--- src/rtl/afifo_pkg.sv ---
// Shared types and pointer-coding helpers for the asynchronous FIFO.
// Used by both the read-side and write-side pointer blocks.
// The Gray helpers work on a wide vector. A narrower pointer is zero-extended
// on the way in and truncated on the way out. Gray and binary coding both
// leave zero-extension intact, so the result is exact for any width up to
// AFIFO_PTR_MAX_W.
package afifo_pkg;

  localparam int AFIFO_ADDRSIZE  = 4;
  localparam int AFIFO_PTR_MAX_W = 16;

  typedef logic [AFIFO_ADDRSIZE:0]    afifo_ptr_t;
  typedef logic [AFIFO_PTR_MAX_W-1:0] afifo_wide_t;

  function automatic afifo_wide_t bin2gray(input afifo_wide_t bin);
    return (bin >> 1) ^ bin;
  endfunction

  function automatic afifo_wide_t gray2bin(input afifo_wide_t gray);
    afifo_wide_t bin;
    for (int i = 0; i < AFIFO_PTR_MAX_W; i++) begin
      bin[i] = ^(gray >> i);
    end
    return bin;
  endfunction

endpackage

--- src/rtl/afifo_gray2bin.sv ---
// Combinational Gray-to-binary decoder.
// Each binary bit is the XOR of all Gray bits at or above its position.
module afifo_gray2bin #(
  parameter int W = 5
) (
  input  logic [W-1:0] gray_i,
  output logic [W-1:0] bin_o
);

  // A reduction per bit, so no bit-to-bit combinational chain
  for (genvar i = 0; i < W; i++) begin : g_bit
    assign bin_o[i] = ^(gray_i >> i);
  end

endmodule

--- src/rtl/afifo_rptr_status.sv ---
// Read-domain pointer and status controller for the asynchronous FIFO.
// It owns the read pointer and produces registered empty, almost-empty and
// read-side level from the synchronised write pointer.
// Optional feature: AFIFO_RD_UNDERFLOW_EN enables the sticky underflow flag.
// When it is undefined, underflow_o is tied low and no flop is built.
module afifo_rptr_status
  import afifo_pkg::*;
#(
  parameter int ADDRSIZE = AFIFO_ADDRSIZE
) (
  input  logic                rclk_i,
  input  logic                rrst_n_i,
  input  logic                ren_i,
  input  logic [ADDRSIZE:0]   wptr_gray_sync_i,
  input  logic [ADDRSIZE:0]   ae_thresh_i,
  input  logic                underflow_clr_i,
  output logic                rd_en_o,
  output logic [ADDRSIZE-1:0] rd_addr_o,
  output logic [ADDRSIZE:0]   rptr_gray_o,
  output logic                fifo_empty_o,
  output logic                fifo_almost_empty_o,
  output logic [ADDRSIZE:0]   rd_level_o,
  output logic                underflow_o
);

  localparam int PW = ADDRSIZE + 1;

  logic [PW-1:0] wbin_sync;
  logic          accept;
  logic [PW-1:0] rbin_q,  rbin_d;
  logic [PW-1:0] rgray_q, rgray_d;
  logic [PW-1:0] level_q, level_d;
  logic          empty_q, empty_d;
  logic          aempty_q, aempty_d;

  afifo_gray2bin #(.W(PW)) u_wptr_g2b (
    .gray_i (wptr_gray_sync_i),
    .bin_o  (wbin_sync)
  );

  assign accept = ren_i & ~empty_q;

  // Next pointer and status. Status is computed from the post-read pointer,
  // so a read on this edge is already reflected in the flags.
  always_comb begin
    rbin_d   = rbin_q + PW'(accept);
    rgray_d  = PW'(bin2gray(afifo_wide_t'(rbin_d)));
    level_d  = wbin_sync - rbin_d;
    empty_d  = (rgray_d == wptr_gray_sync_i);
    aempty_d = (level_d <= ae_thresh_i);
  end

  // Pointer and status registers; the FIFO reads empty out of reset
  always_ff @(posedge rclk_i or negedge rrst_n_i) begin
    if (!rrst_n_i) begin
      rbin_q   <= '0;
      rgray_q  <= '0;
      level_q  <= '0;
      empty_q  <= 1'b1;
      aempty_q <= 1'b1;
    end else begin
      rbin_q   <= rbin_d;
      rgray_q  <= rgray_d;
      level_q  <= level_d;
      empty_q  <= empty_d;
      aempty_q <= aempty_d;
    end
  end

`ifdef AFIFO_RD_UNDERFLOW_EN
  logic underflow_q, underflow_d;

  // Sticky underflow; a new underflow wins over a coincident clear
  always_comb begin
    underflow_d = underflow_q;
    if (underflow_clr_i) underflow_d = 1'b0;
    if (ren_i & empty_q) underflow_d = 1'b1;
  end

  // Underflow flag register
  always_ff @(posedge rclk_i or negedge rrst_n_i) begin
    if (!rrst_n_i) underflow_q <= 1'b0;
    else           underflow_q <= underflow_d;
  end

  assign underflow_o = underflow_q;
`else
  logic unused_underflow_clr;
  assign unused_underflow_clr = underflow_clr_i;
  assign underflow_o          = 1'b0;
`endif

  assign rd_en_o             = accept;
  assign rd_addr_o           = rbin_q[ADDRSIZE-1:0];
  assign rptr_gray_o         = rgray_q;
  assign fifo_empty_o        = empty_q;
  assign fifo_almost_empty_o = aempty_q;
  assign rd_level_o          = level_q;

endmodule

--- config.mk ---
export PLATFORM = asap7
export DESIGN_NAME = afifo_rptr_status
export DESIGN_NICKNAME = d
export VERILOG_FILES = /design/src/rtl/afifo_pkg.sv /design/src/rtl/afifo_gray2bin.sv /design/src/rtl/afifo_rptr_status.sv
export SDC_FILE = /design/constraint.sdc
export NUM_CORES = 1
export LEC_CHECK = 0
export ABC_AREA = 1
export BUFFER_PORTS_ARGS = -buffer_cell BUFx2_ASAP7_75t_R
export CAP_MARGIN = 0
export CORE_ASPECT_RATIO = 2
export CORE_MARGIN = 0.5
export CORE_UTILIZATION = 49
export CORNER = WC
export DETAILED_ROUTE_END_ITERATION = 16
export HOLD_SLACK_MARGIN = 2.0
export MAX_ROUTING_LAYER = M5
export PLACE_DENSITY = 0.77
export SETUP_SLACK_MARGIN = 2.0
export SLEW_MARGIN = 20
export SYNTH_ARGS = -nofsm -noshare
export SYNTH_HDL_FRONTEND = slang
export SYNTH_HIERARCHICAL = 1
export SYNTH_MINIMUM_KEEP_SIZE = 0
export SYNTH_SLANG_ARGS = --single-unit
--- constraint.sdc ---
# times in ps, capacitances in fF
create_clock -name rclk_i -period 580 [get_ports rclk_i]
set_input_delay 116 -clock rclk_i [delete_from_list [all_inputs] [get_ports rclk_i]]
set_output_delay 116 -clock rclk_i [all_outputs]
set_load 1 [all_outputs]
Yosys cells after proc, flatten, opt, wreduce, memory -nomap -nowiden. Index checks and enable logic that the tools add are counted.

Reductions and logical operators: 5. Add/sub/neg operators: 2. Bitwise operators: 3. Eq/ne operators: 1. Order comparisons: 1.

Operators by type and width (number): 5-bit parity (5); 5-bit by 1-bit adder with 5-bit output (1); 5-bit == test (1); 5-bit less-or-equal comparator (1); 5-bit subtractor (1); 4-bit by 5-bit bitwise XOR with 5-bit output (1); 1-bit bitwise AND (1); 1-bit inverter (1).

Output and inout port bits: 18. Logic and storage cells: 17. Input bits: 14. Flip-flop bits (word level): 17.

Depth between registers and ports, before layout. Gate-level depths: netlist of run 1.

Word-level depth: 5. Gate-level depth with buffers: 17. Depth with buffers taken out: 17.

Hierarchy. The synthesis of run 1 kept the hierarchy.

By module, submodules not included: afifo_rptr_status (cells each 110, times used 1, sequential area each 6.065 um^2, area an instance 15.105 um^2); afifo_gray2bin (cells each 23, times used 1, sequential area each 0.000 um^2, area an instance 2.449 um^2).

Worst setup path after synthesis of run 1. Ideal clock, no wire load.

Kind: reg-to-reg. Start: register empty_q, in the netlist fifo_empty_o. End: register aempty_q, in the netlist fifo_almost_empty_o. Library setup time: 35.4 ps. Period minus slack after synthesis: 586.9 ps. Path buffers: 0. Required time: 544.6 ps. Path slack: -6.9 ps. Cell stages (with the launch flop): 16. Arrival time: 551.5 ps. Path through: DFFASRHQNx1 -> NAND2x2 -> NOR2x2 -> NOR2x1 -> NOR2x2 -> INVx1 -> FAx1 -> INVx1 -> OR2x2 -> OAI21x1 -> NAND2x1 -> AOI21x1 -> XOR2x2 -> OAI21x1 -> NOR2x1 -> NOR2x1.

Word-level cells in the longest chain between the ends: 5.

RTL lines: start: declaration (RTL line afifo_rptr_status.sv:33) `logic empty_q, empty_d;`; start signal: assignment (RTL line afifo_rptr_status.sv:65) `empty_q <= empty_d;`; 1-bit inverter (RTL line afifo_rptr_status.sv:41) `assign accept = ren_i & ~empty_q;`; 1-bit bitwise AND (RTL line afifo_rptr_status.sv:41); 5-bit by 1-bit adder with 5-bit output (RTL line afifo_rptr_status.sv:46) `rbin_d = rbin_q + PW'(accept);`; net rbin_d[1] (RTL line afifo_rptr_status.sv:30) `logic [PW-1:0] rbin_q, rbin_d;`; 5-bit subtractor (RTL line afifo_rptr_status.sv:48) `level_d = wbin_sync - rbin_d;`; net level_d[4] (RTL line afifo_rptr_status.sv:32) `logic [PW-1:0] level_q, level_d;`; 5-bit less-or-equal comparator (RTL line afifo_rptr_status.sv:50) `aempty_d = (level_d <= ae_thresh_i);`; net aempty_d (RTL line afifo_rptr_status.sv:34) `logic aempty_q, aempty_d;`; end signal: assignment (RTL line afifo_rptr_status.sv:66) `aempty_q <= aempty_d;`; end: declaration (RTL line afifo_rptr_status.sv:34).

The timed path passes the listed nets, and every way through them passes these cells.

Worst setup path after layout of run 1. Same ends and word-level chain as after synthesis.

==> results of run 1 <==
[cell families (layout without fill, tap and decap cells)]
| kind of cell | after synthesis | after routing | share of synthesized area [%] |
|---|---|---|---|
| buf+inv | 41 | 98 | 11.30 |
| simple gates | 35 | 35 | 23.42 |
| compound gates | 23 | 23 | 15.20 |
| flops | 16 | 16 | 34.55 |
| xor+xnor | 13 | 13 | 11.96 |
| fa+ha+maj | 3 | 3 | 3.073 |
| other cells | 2 | 17 | 0.4983 |
[metal layers]
layer | track usage, % | share of wire, %
M7 | - | 0
M6 | - | 0
M5 | 3.979 | 5.1
M4 | 2.332 | 6.6
M3 | 16.59 | 58
M2 | 12.78 | 30
[critical path: cells and delay by family, from the launching register on]
| family | cells | cell delay, ps |
|---|---|---|
| AO/OA/AOI/OAI | 3 | 61 |
| XOR/XNOR | 1 | 51 |
| adder cells (fa/ha/maj) | 1 | 27 |
| buffers and inverters | 2 | 43 |
| flip-flops | 1 | 130 |
| AND/OR/NAND/NOR | 8 | 216 |
[sequential cells by signal, indices dropped and copies added, names as in the netlist]
name / flops
rd_level_o: 5
rptr_gray_o: 4
rbin_q: 5
fifo_almost_empty_o: 1
fifo_empty_o: 1
[report_power, final]
part,internal [mW],switching [mW]
registers,0.0477,0.00824
logic,0.0758,0.0755
clock network,0.00417,0.00738
total,0.128,0.0911
[metrics by stage]
step	total power, mW	TNS, ps
3_3_place_gp	0.2042	-51.42
5_1_grt	0.2287	0
2_1_floorplan	0.1688	0
3_5_place_dp	0.2062	-70.93
4_1_cts	0.2206	0
6_report	0.2190	0
[how the worst max path moves through the flow]
stage                                   start                  end  slack [ps]  cells after the start
after detailed placement  wptr_gray_sync_i[3]  fifo_almost_empty_o         -59                     16
after floorplan           wptr_gray_sync_i[4]  fifo_almost_empty_o           7                     17
final                            fifo_empty_o  fifo_almost_empty_o          23                     15
after CTS                 wptr_gray_sync_i[3]  fifo_almost_empty_o          18                     15
after global placement    wptr_gray_sync_i[3]  fifo_almost_empty_o         -51                     16
after global routing             fifo_empty_o  fifo_almost_empty_o           2                     15
[cell type report]
type | count | area, um2
Multi-Input combinational cell | 74 | 9.477
Sequential cell | 16 | 6.065
Tap cell | 62 | 1.808
Timing Repair Buffer | 56 | 4.257
Clock buffer | 3 | 0.2187
Tie cell | 17 | 0.7436
Inverter | 39 | 1.852
Fill cell | 205 | 10.38
[cells in the mapped netlist, drive strengths merged]
library cell / number / area, um2
AOI21: 9 / 1.050
OAI21: 11 / 1.283
OR2: 1 / 0.08748
XNOR2: 3 / 0.4957
FA: 2 / 0.4082
NOR3: 1 / 0.1604
TIELO: 1 / 0.04374
OA21: 1 / 0.1021
AND5: 1 / 0.1166
XOR2: 10 / 1.604
AO21: 1 / 0.08748
BUF: 2 / 0.1458
AOI22: 1 / 0.1458
INV: 39 / 1.837
DFFASRHQN: 16 / 6.065
MAJ: 1 / 0.1312
NOR2: 14 / 1.341
TIEHI: 1 / 0.04374
NAND3: 3 / 0.7436
NAND2: 15 / 1.662
[what timing repair did]
action                                  CTS  global route
setup buffers                             2             0
pin swaps                                 1             1
endpoints found under the setup margin    1             1
endpoints found under the hold margin     0             0
==> run metrics, run 1 <==
outcome=finished clean; final instance count without filler cells=about 270; vias in the first global route=~1.2k; synthesis warning total=33; violation count after the first detailed-route iteration=13; wire length of the first global-routing pass=roughly 450 um; Crit Path Max Fanout=3; Data arrival, critical path=592 ps; total core area=approximately 35 um2; H-tree levels=1; leakage power=roughly 210 nW; clock network latency to the later pin of the worst-skew pair=~64 ps; Maximum Capacitance Violations=0; Peak supply drop=around 3100 uV; post-placement setup slack=-58.98 ps; mean instance size in the synthesized netlist=~0.13 um2; clock tree from TritonCTS=done; kind of start point of the critical path=register; WS Path Type=register to register; final worst clock skew=slightly above 6 ps; #FFs+latches synth=16; endpoint of the lowest-slack register-to-register path=fifo_almost_empty_o; Register-to-Register Setup Slack=23 ps; final std cell area, no fill=roughly 24 um2; total global routing track utilization=a little under a tenth; Seq/Total Area, Yosys=between 30 and 40%; die height=around 9.5 um; root buffer cell=BUFx2_ASAP7_75t_R; unrepaired setup endpoints after global routing=no; worst-case setup margin in the final layout=22.92 ps; count of mapped cells out of synthesis=approximately 130; category of the worst setup path capture point=register; IO Pins=32; final worst path period share=96.05%; worst relative slew slack=about 66%; Slowest cell on crit path=DFFASRHQNx1_ASAP7_75t_R; antenna-violating nets left=0; final critical path time including I/O delays and setup=approximately 560 ps; summed instance area of the synthesized netlist=17.55 um2; overflow left after global routing=0; number of antenna diodes=0; required time of the critical path=615 ps; Pre-antenna DRT Iters=2; share of layout cells above drive strength 1=44.39%; maximum operating frequency=roughly 1800 MHz; Starting Density=between 50% and 60%; number of cells after detailed placement=~260; final hold violation count=0; most frequent cells in the layout=55 x BUFx2_ASAP7_75t_R, 33 x INVx1_ASAP7_75t_R, 16 x DFFASRHQNx1_ASAP7_75t_R, 16 x TIEHIx1_ASAP7_75t_R; final core occ=around 70%; post-CTS resize count=0; most frequent cell on the critical path=NOR2x2_ASAP7_75t_R; amount of wire on M3 after detailed routing=148 um; Crit Reg-Reg Startpoint=fifo_empty_o; area delta synth->final=39.12%; Worst path max stage delay=~130 ps; Post-Place Cell Area=~24 um2; Chip Width=between 5 and 6 um; total length of routed M4 wires=between 15 and 20 um; maximum number of pins on one net before global-route repair=17; M2 wire length=between 70 and 80 um; Vias per Instance=4.472; depth of the worst register-to-register path=15; Hold WS=about 56 ps; Final Wtd Congestion=~0.57; clock transition at the register clock pins on the worst setup and hold paths after CTS=approximately 42 ps; pin slew with the least headroom to its limit=~110 ps; number of vias after detailed routing=between 1k and 1.5k; CTS Hold Bufs=0; most common library cell in the layout ignoring fill and taps=BUFx2_ASAP7_75t_R; row cnt=31; PwrDens=8969 nW/um2; Num Clock Sinks=16; final count of pins violating max slew=0; number of buffers created by CTS=3; routed length per instance=~0.96 um; DIE AREA=roughly 50 um2; detailed placement HPWL=approximately 240 um; number of distinct library cells after synthesis=27; number of nets in the final layout=around 220; Finish-stage setup viols=0; drc violations=0; number of input and output port buffers inserted=29; number of buffers on the longest clock path=2; critical-path cell list=NAND2x2 -> NOR2x2 -> NOR2x2 -> NOR2x2 -> INVx2 -> FAx1 -> INVx1 -> OR2x2 -> OAI21x1 -> NAND2x1 -> AOI21x1 -> XOR2x2 -> OAI21x1 -> NOR2x1 -> NOR2x1; type of the worst min-delay path=input port to asynchronous set/reset pin; total routed wirelength=256 um
(Power assumes the default switching activity.)
==> run 2: changes to the inputs <==
Settings changed: PLACE_DENSITY 0.77 to default, PLACE_DENSITY_LB_ADDON from default to 0.1.
==> run metrics, run 2 (synthesis gave the netlist of run 1 again) <==
Chip Width=5.232 um (unchanged); maximum number of pins on one net before global-route repair=17 (unchanged); leakage power=216.0 nW (+3.5%); die height=9.464 um (unchanged); number of input and output port buffers inserted=29 (unchanged); outcome=finished clean; antenna-violating nets left=0 (unchanged); kind of start point of the critical path=register; clock network latency to the later pin of the worst-skew pair=63 ps (about the same); endpoint of the lowest-slack register-to-register path=fifo_almost_empty_o; WS Path Type=register to register; Num Clock Sinks=16 (unchanged); final instance count without filler cells=271 (+1.5%); total global routing track utilization=9.676% (+0.10 points); Starting Density=50.44% (unchanged); final critical path time including I/O delays and setup=559.0 ps (+1.879 ps); final count of pins violating max slew=0 (unchanged); number of cells after detailed placement=263 (+0.38%); Hold WS=55.10 ps (-1.239 ps); Post-Place Cell Area=24.09 um2 (+0.43%); Finish-stage setup viols=0 (unchanged); Peak supply drop=3186 uV (+1.3%); worst-case setup margin in the final layout=21.04 ps (-1.879 ps); DIE AREA=49.52 um2 (unchanged); Final Wtd Congestion=0.5863 (+2.1%); final hold violation count=0 (unchanged); row cnt=31 (unchanged); violation count after the first detailed-route iteration=5 (-8); number of buffers on the longest clock path=2 (unchanged); startpoint of the worst setup timing path=fifo_empty_o; root buffer cell=BUFx2_ASAP7_75t_R; vias in the first global route=1242 (+3.9%); unrepaired setup endpoints after global routing=yes; final worst path period share=96.37% (+0.32 points); PwrDens=9141 nW/um2 (+1.9%); IO Pins=32 (unchanged); final worst clock skew=4.996 ps (-1.233 ps); worst relative slew slack=63.89% (-1.7 points); type of the worst min-delay path=input port to asynchronous set/reset pin; post-placement setup slack=-55.51 ps (+3.476 ps); Pre-antenna DRT Iters=2 (unchanged); number of antenna diodes=0 (unchanged); Vias per Instance=4.406 (-1.5%); total routed wirelength=255 um (-0.39%); final core occ=71.26% (+1.1 points); Register-to-Register Setup Slack=21 ps (-2 ps); routed length per instance=0.9410 um (-1.9%); Crit Path Max Fanout=3 (unchanged); most frequent cells in the layout=55 x BUFx2_ASAP7_75t_R, 33 x INVx1_ASAP7_75t_R, 16 x DFFASRHQNx1_ASAP7_75t_R, 16 x TIEHIx1_ASAP7_75t_R; Maximum Capacitance Violations=0 (unchanged); pin slew with the least headroom to its limit=115.5 ps (+5.305 ps); wire length of the first global-routing pass=471 um (+4.0%); Data arrival, critical path=597 ps (+4 ps); total length of routed M4 wires=13 um (-24%); H-tree levels=1 (unchanged); share of layout cells above drive strength 1=45.45% (+1.1 points); required time of the critical path=618 ps (+2 ps); clock tree from TritonCTS=done; CTS Hold Bufs=0 (unchanged); number of buffers created by CTS=3 (unchanged); total core area=34.80 um2 (unchanged); number of nets in the final layout=226 (+1.3%); Crit Reg-Reg Startpoint=fifo_empty_o; M2 wire length=80 um (+3.9%); detailed placement HPWL=234.4 um (-0.68%); amount of wire on M3 after detailed routing=149 um (+0.68%); depth of the worst register-to-register path=15 (unchanged); category of the worst setup path capture point=register; overflow left after global routing=0 (unchanged); area delta synth->final=41.28%; drc violations=0 (unchanged); most common library cell in the layout ignoring fill and taps=BUFx2_ASAP7_75t_R; final std cell area, no fill=24.80 um2 (+1.6%); maximum operating frequency=1789 MHz (-0.34%); clock transition at the register clock pins on the worst setup and hold paths after CTS=43 ps (about the same); number of vias after detailed routing=1194 (unchanged)
run 2: worst max-delay path by stage:
stage               depth (start not counted)  slack [ps]             endpoint
finish                                     15          21  fifo_almost_empty_o
global route                               15          -1  fifo_almost_empty_o
CTS                                        15           3  fifo_almost_empty_o
detailed placement                         17         -56  fifo_almost_empty_o
global placement                           16         -50  fifo_almost_empty_o
floorplan                                  17           7  fifo_almost_empty_o
run 2: what timing repair did:
item / CTS / global route
hold endpoints to repair: 0 / 0
setup buffers: 1 / 3
pin swaps: 1 / 10
gates resized for setup: 0 / 1
setup endpoints to repair: 1 / 1
run 2: report_power, final:
part	leakage, nW	internal, mW	switching (mW)	total (mW)
Combinational	170	0.0777	0.0767	0.154
Sequential	39.8	0.0477	0.00818	0.0559
Clock	6.13	0.00866	0.00765	0.0163
Total	216	0.134	0.0925	0.227
run 2: layer usage:
metal / global-route usage, % / part of all wire [%] / vias up
M1: - / - / 515
M2: 13.11 / 31 / 623
M3: 17.10 / 58 / 36
M4: 2.332 / 5.1 / 20
M5: 3.374 / 4.7 / 0
M6: - / 0 / 0
M7: - / 0 / -
run 2: final cells by class:
| type | count | area, um2 |
|---|---|---|
| Clock buffer | 4 | 0.3937 |
| Fill cell | 218 | 10.00 |
| Inverter | 39 | 1.852 |
| Multi-Input combinational cell | 74 | 9.477 |
| Sequential cell | 16 | 6.065 |
| Tap cell | 62 | 1.808 |
| Tie cell | 17 | 0.7436 |
| Timing Repair Buffer | 59 | 4.461 |
run 2: through the flow:
stage / setup TNS [ps] / power (mW)
after floorplan: 0 / 0.1688
after global placement: -50.06 / 0.2069
after detailed placement: -57.10 / 0.2084
after CTS: 0 / 0.2249
after global routing: -1.055 / 0.2363
final: 0 / 0.2267
run 2: critical path, cell delays in order (launching register included):
cell,delay [ps]
DFFASRHQNx1_ASAP7_75t_R,129
NAND2x2_ASAP7_75t_R,46
NOR2x2_ASAP7_75t_R,27
NOR2x2_ASAP7_75t_R,25
NOR2x2_ASAP7_75t_R,19
INVx2_ASAP7_75t_R,16
FAx1_ASAP7_75t_R,25
INVx1_ASAP7_75t_R,29
OR2x2_ASAP7_75t_R,36
OAI21x1_ASAP7_75t_R,16
NAND2x1_ASAP7_75t_R,25
AOI21x1_ASAP7_75t_R,17
XOR2x2_ASAP7_75t_R,51
OAI21x1_ASAP7_75t_R,30
NOR2x1_ASAP7_75t_R,23
NOR2x1_ASAP7_75t_R,16
==> run 3: changes to the inputs <==
Settings changed: CORE_ASPECT_RATIO 2 to default, CORE_UTILIZATION 49 to 58.
Clock period 580 ps to 720 ps, I/O delays scaled along.
==> run metrics, run 3 (synthesis gave the netlist of run 1 again) <==
drc violations=0 (unchanged); Slowest cell on crit path=DFFASRHQNx1_ASAP7_75t_R; worst relative slew slack=65.81% (+1.9 points); gate family responsible for the most delay along the worst path=simple AND/OR/NAND/NOR gates; Data arrival, critical path=655 ps (+58 ps); number of vias after detailed routing=1062 (-11%); number of antenna diodes=0 (unchanged); IO Pins=32 (unchanged); Chip Width=6.501 um (+24%); maximum number of pins on one net before global-route repair=17 (unchanged); Fillers=164 (-25%); overflow left after global routing=0 (unchanged); clock tree from TritonCTS=done; final count of pins violating max slew=0 (unchanged); most frequent cells in the layout=34 x INVx1_ASAP7_75t_R, 32 x BUFx2_ASAP7_75t_R, 16 x DFFASRHQNx1_ASAP7_75t_R, 16 x TIEHIx1_ASAP7_75t_R, 12 x NOR2x1_ASAP7_75t_R; DIE AREA=42.26 um2 (-15%); CTS Hold Bufs=0 (unchanged); number of buffers inserted to repair setup after CTS=0 (-1); routed length per instance=1.060 um (+13%); WS Path Type=register to register; Final Wtd Congestion=0.4981 (-15%); area of the multi-input gates=9.419 um2 (-0.62%); most common library cell in the layout ignoring fill and taps=INVx1_ASAP7_75t_R; final worst path period share=86.08% (-10 points); detailed placement HPWL=217.1 um (-7.4%); category of the worst setup path capture point=register; final hold violation count=0 (unchanged); Num Clock Sinks=16 (unchanged); Hold WS=86.26 ps (+31.16 ps); antenna-violating nets left=0 (unchanged); Pre-antenna DRT Iters=2 (unchanged); vias in the first global route=1051 (-15%); clock transition at the register clock pins on the worst setup and hold paths after CTS=39 ps (-4 ps); total core area=29.45 um2 (-15%); post-CTS resize count=0 (unchanged); critical-path cell list=NAND2x2 -> NOR2x2 -> NOR2x1 -> NOR2x2 -> INVx1 -> FAx1 -> INVx1 -> OR2x2 -> OAI21x1 -> NAND2x1 -> AOI21x1 -> XOR2x2 -> OAI21x1 -> NOR2x1 -> NOR2x1; H-tree levels=1 (unchanged); post-placement setup slack=27.20 ps (+82.71 ps); aggregate negative setup slack=0 ps (unchanged); maximum operating frequency=1613 MHz (-9.8%); Peak supply drop=4008 uV (+26%); Vias per Instance=4.872 (+11%); final critical path time including I/O delays and setup=619.8 ps (+60.84 ps); area delta synth->final=22.84%; number of nets in the final layout=196 (-13%); die height=6.501 um (-31%); PwrDens=7563 nW/um2 (-17%); number of buffer and inverter stages on the critical path=2 (unchanged); number of buffers created by CTS=3 (unchanged); unrepaired setup endpoints after global routing=no; clock network latency to the later pin of the worst-skew pair=61 ps (-2 ps); number of input and output port buffers inserted=29 (unchanged); wire length of the first global-routing pass=415 um (-12%); type of the worst min-delay path=input port to asynchronous set/reset pin; total routed wirelength=231 um (-9.4%); area of all sequential standard cells=6.065 um2 (unchanged); root buffer cell=BUFx2_ASAP7_75t_R; leakage power=172.5 nW (-20%); row cnt=20 (-35%); violation count after the first detailed-route iteration=10 (+5); final worst clock skew=4.706 ps (-0.2899 ps); Crit Path Max Fanout=3 (unchanged); share of layout cells above drive strength 1=34.83% (-11 points); Maximum Capacitance Violations=0 (unchanged); kind of start point of the critical path=register; most frequent cell on the critical path=NOR2x1_ASAP7_75t_R; total global routing track utilization=9.949% (+0.27 points); Worst path max stage delay=129 ps (about the same); number of buffers on the longest clock path=2 (unchanged); worst-case setup margin in the final layout=100.2 ps (+79.16 ps); Finish-stage setup viols=0 (unchanged); Starting Density=59.60% (+9.2 points); pin slew with the least headroom to its limit=109.4 ps (-6.152 ps); outcome=finished clean; required time of the critical path=755 ps (+137 ps)
run 3: changes by cell type in the layout (fill, tap and decap cells not counted), sizes merged:
cell | previous run | this run
BUF | 63 | 32
run 3: path summary, 6_finish.rpt:
path                                    from             endpoint  slack [ps]  cells after the start
worst min-delay path                rrst_n_i       rptr_gray_o[0]          86                      1
worst max-delay path            fifo_empty_o  fifo_almost_empty_o         100                     15
worst min register to register     rbin_q[1]            rbin_q[1]         122                      2
max in group asynchronous           rrst_n_i         fifo_empty_o         569                      1
worst max register to register  fifo_empty_o  fifo_almost_empty_o         100                     15
min in group rclk_i                rbin_q[1]            rbin_q[1]         122                      2
run 3: worst reg2reg max path: cells and delay by family, from the launching register on:
family / cells / stage delay (ps)
DFF: 1 / 129
AOI/OAI and AO/OA: 3 / 62
adders and majority gates: 1 / 31
buffers and inverters: 2 / 66
and+or+nand+nor: 8 / 254
xor gates and xnor gates: 1 / 51
run 3: routing by layer:
metal / global-route usage (%) / wire [um] / vias up / part of all wire [%]
M7: - / 0 / - / 0
M6: - / 0 / 0 / 0
M5: 2.575 / 7 / 0 / 3.0
M4: 2.508 / 18 / 13 / 7.8
M3: 16.02 / 120 / 43 / 52
M2: 16.30 / 85 / 553 / 37
M1: - / - / 453 / -
run 3: power breakdown:
part	switching, mW	total, mW	internal [mW]
clock network	0.00565	0.00901	0.00336
registers	0.00706	0.0455	0.0384
logic	0.0573	0.109	0.0511
run 3: area by class of cell:
cell class,count,share of cell area [%]
inverter,39,8.519
clock buffer,3,1.014
tie,17,3.448
multi-input combinational,74,43.68
timing repair buffer,29,9.804
sequential,16,28.13
tap,40,5.409
run 3: per-stage QoR:
step,std cells,total power [mW],utilization (%),area (um2)
CTS,218,0.1644,73.22,21.56
detailed placement,215,0.1557,72.48,21.35
global route,218,0.1705,73.22,21.56
global placement,215,0.1541,72.48,21.35
finish,218,0.1631,73.22,21.56
floorplan,148,0.1350,-,18.21
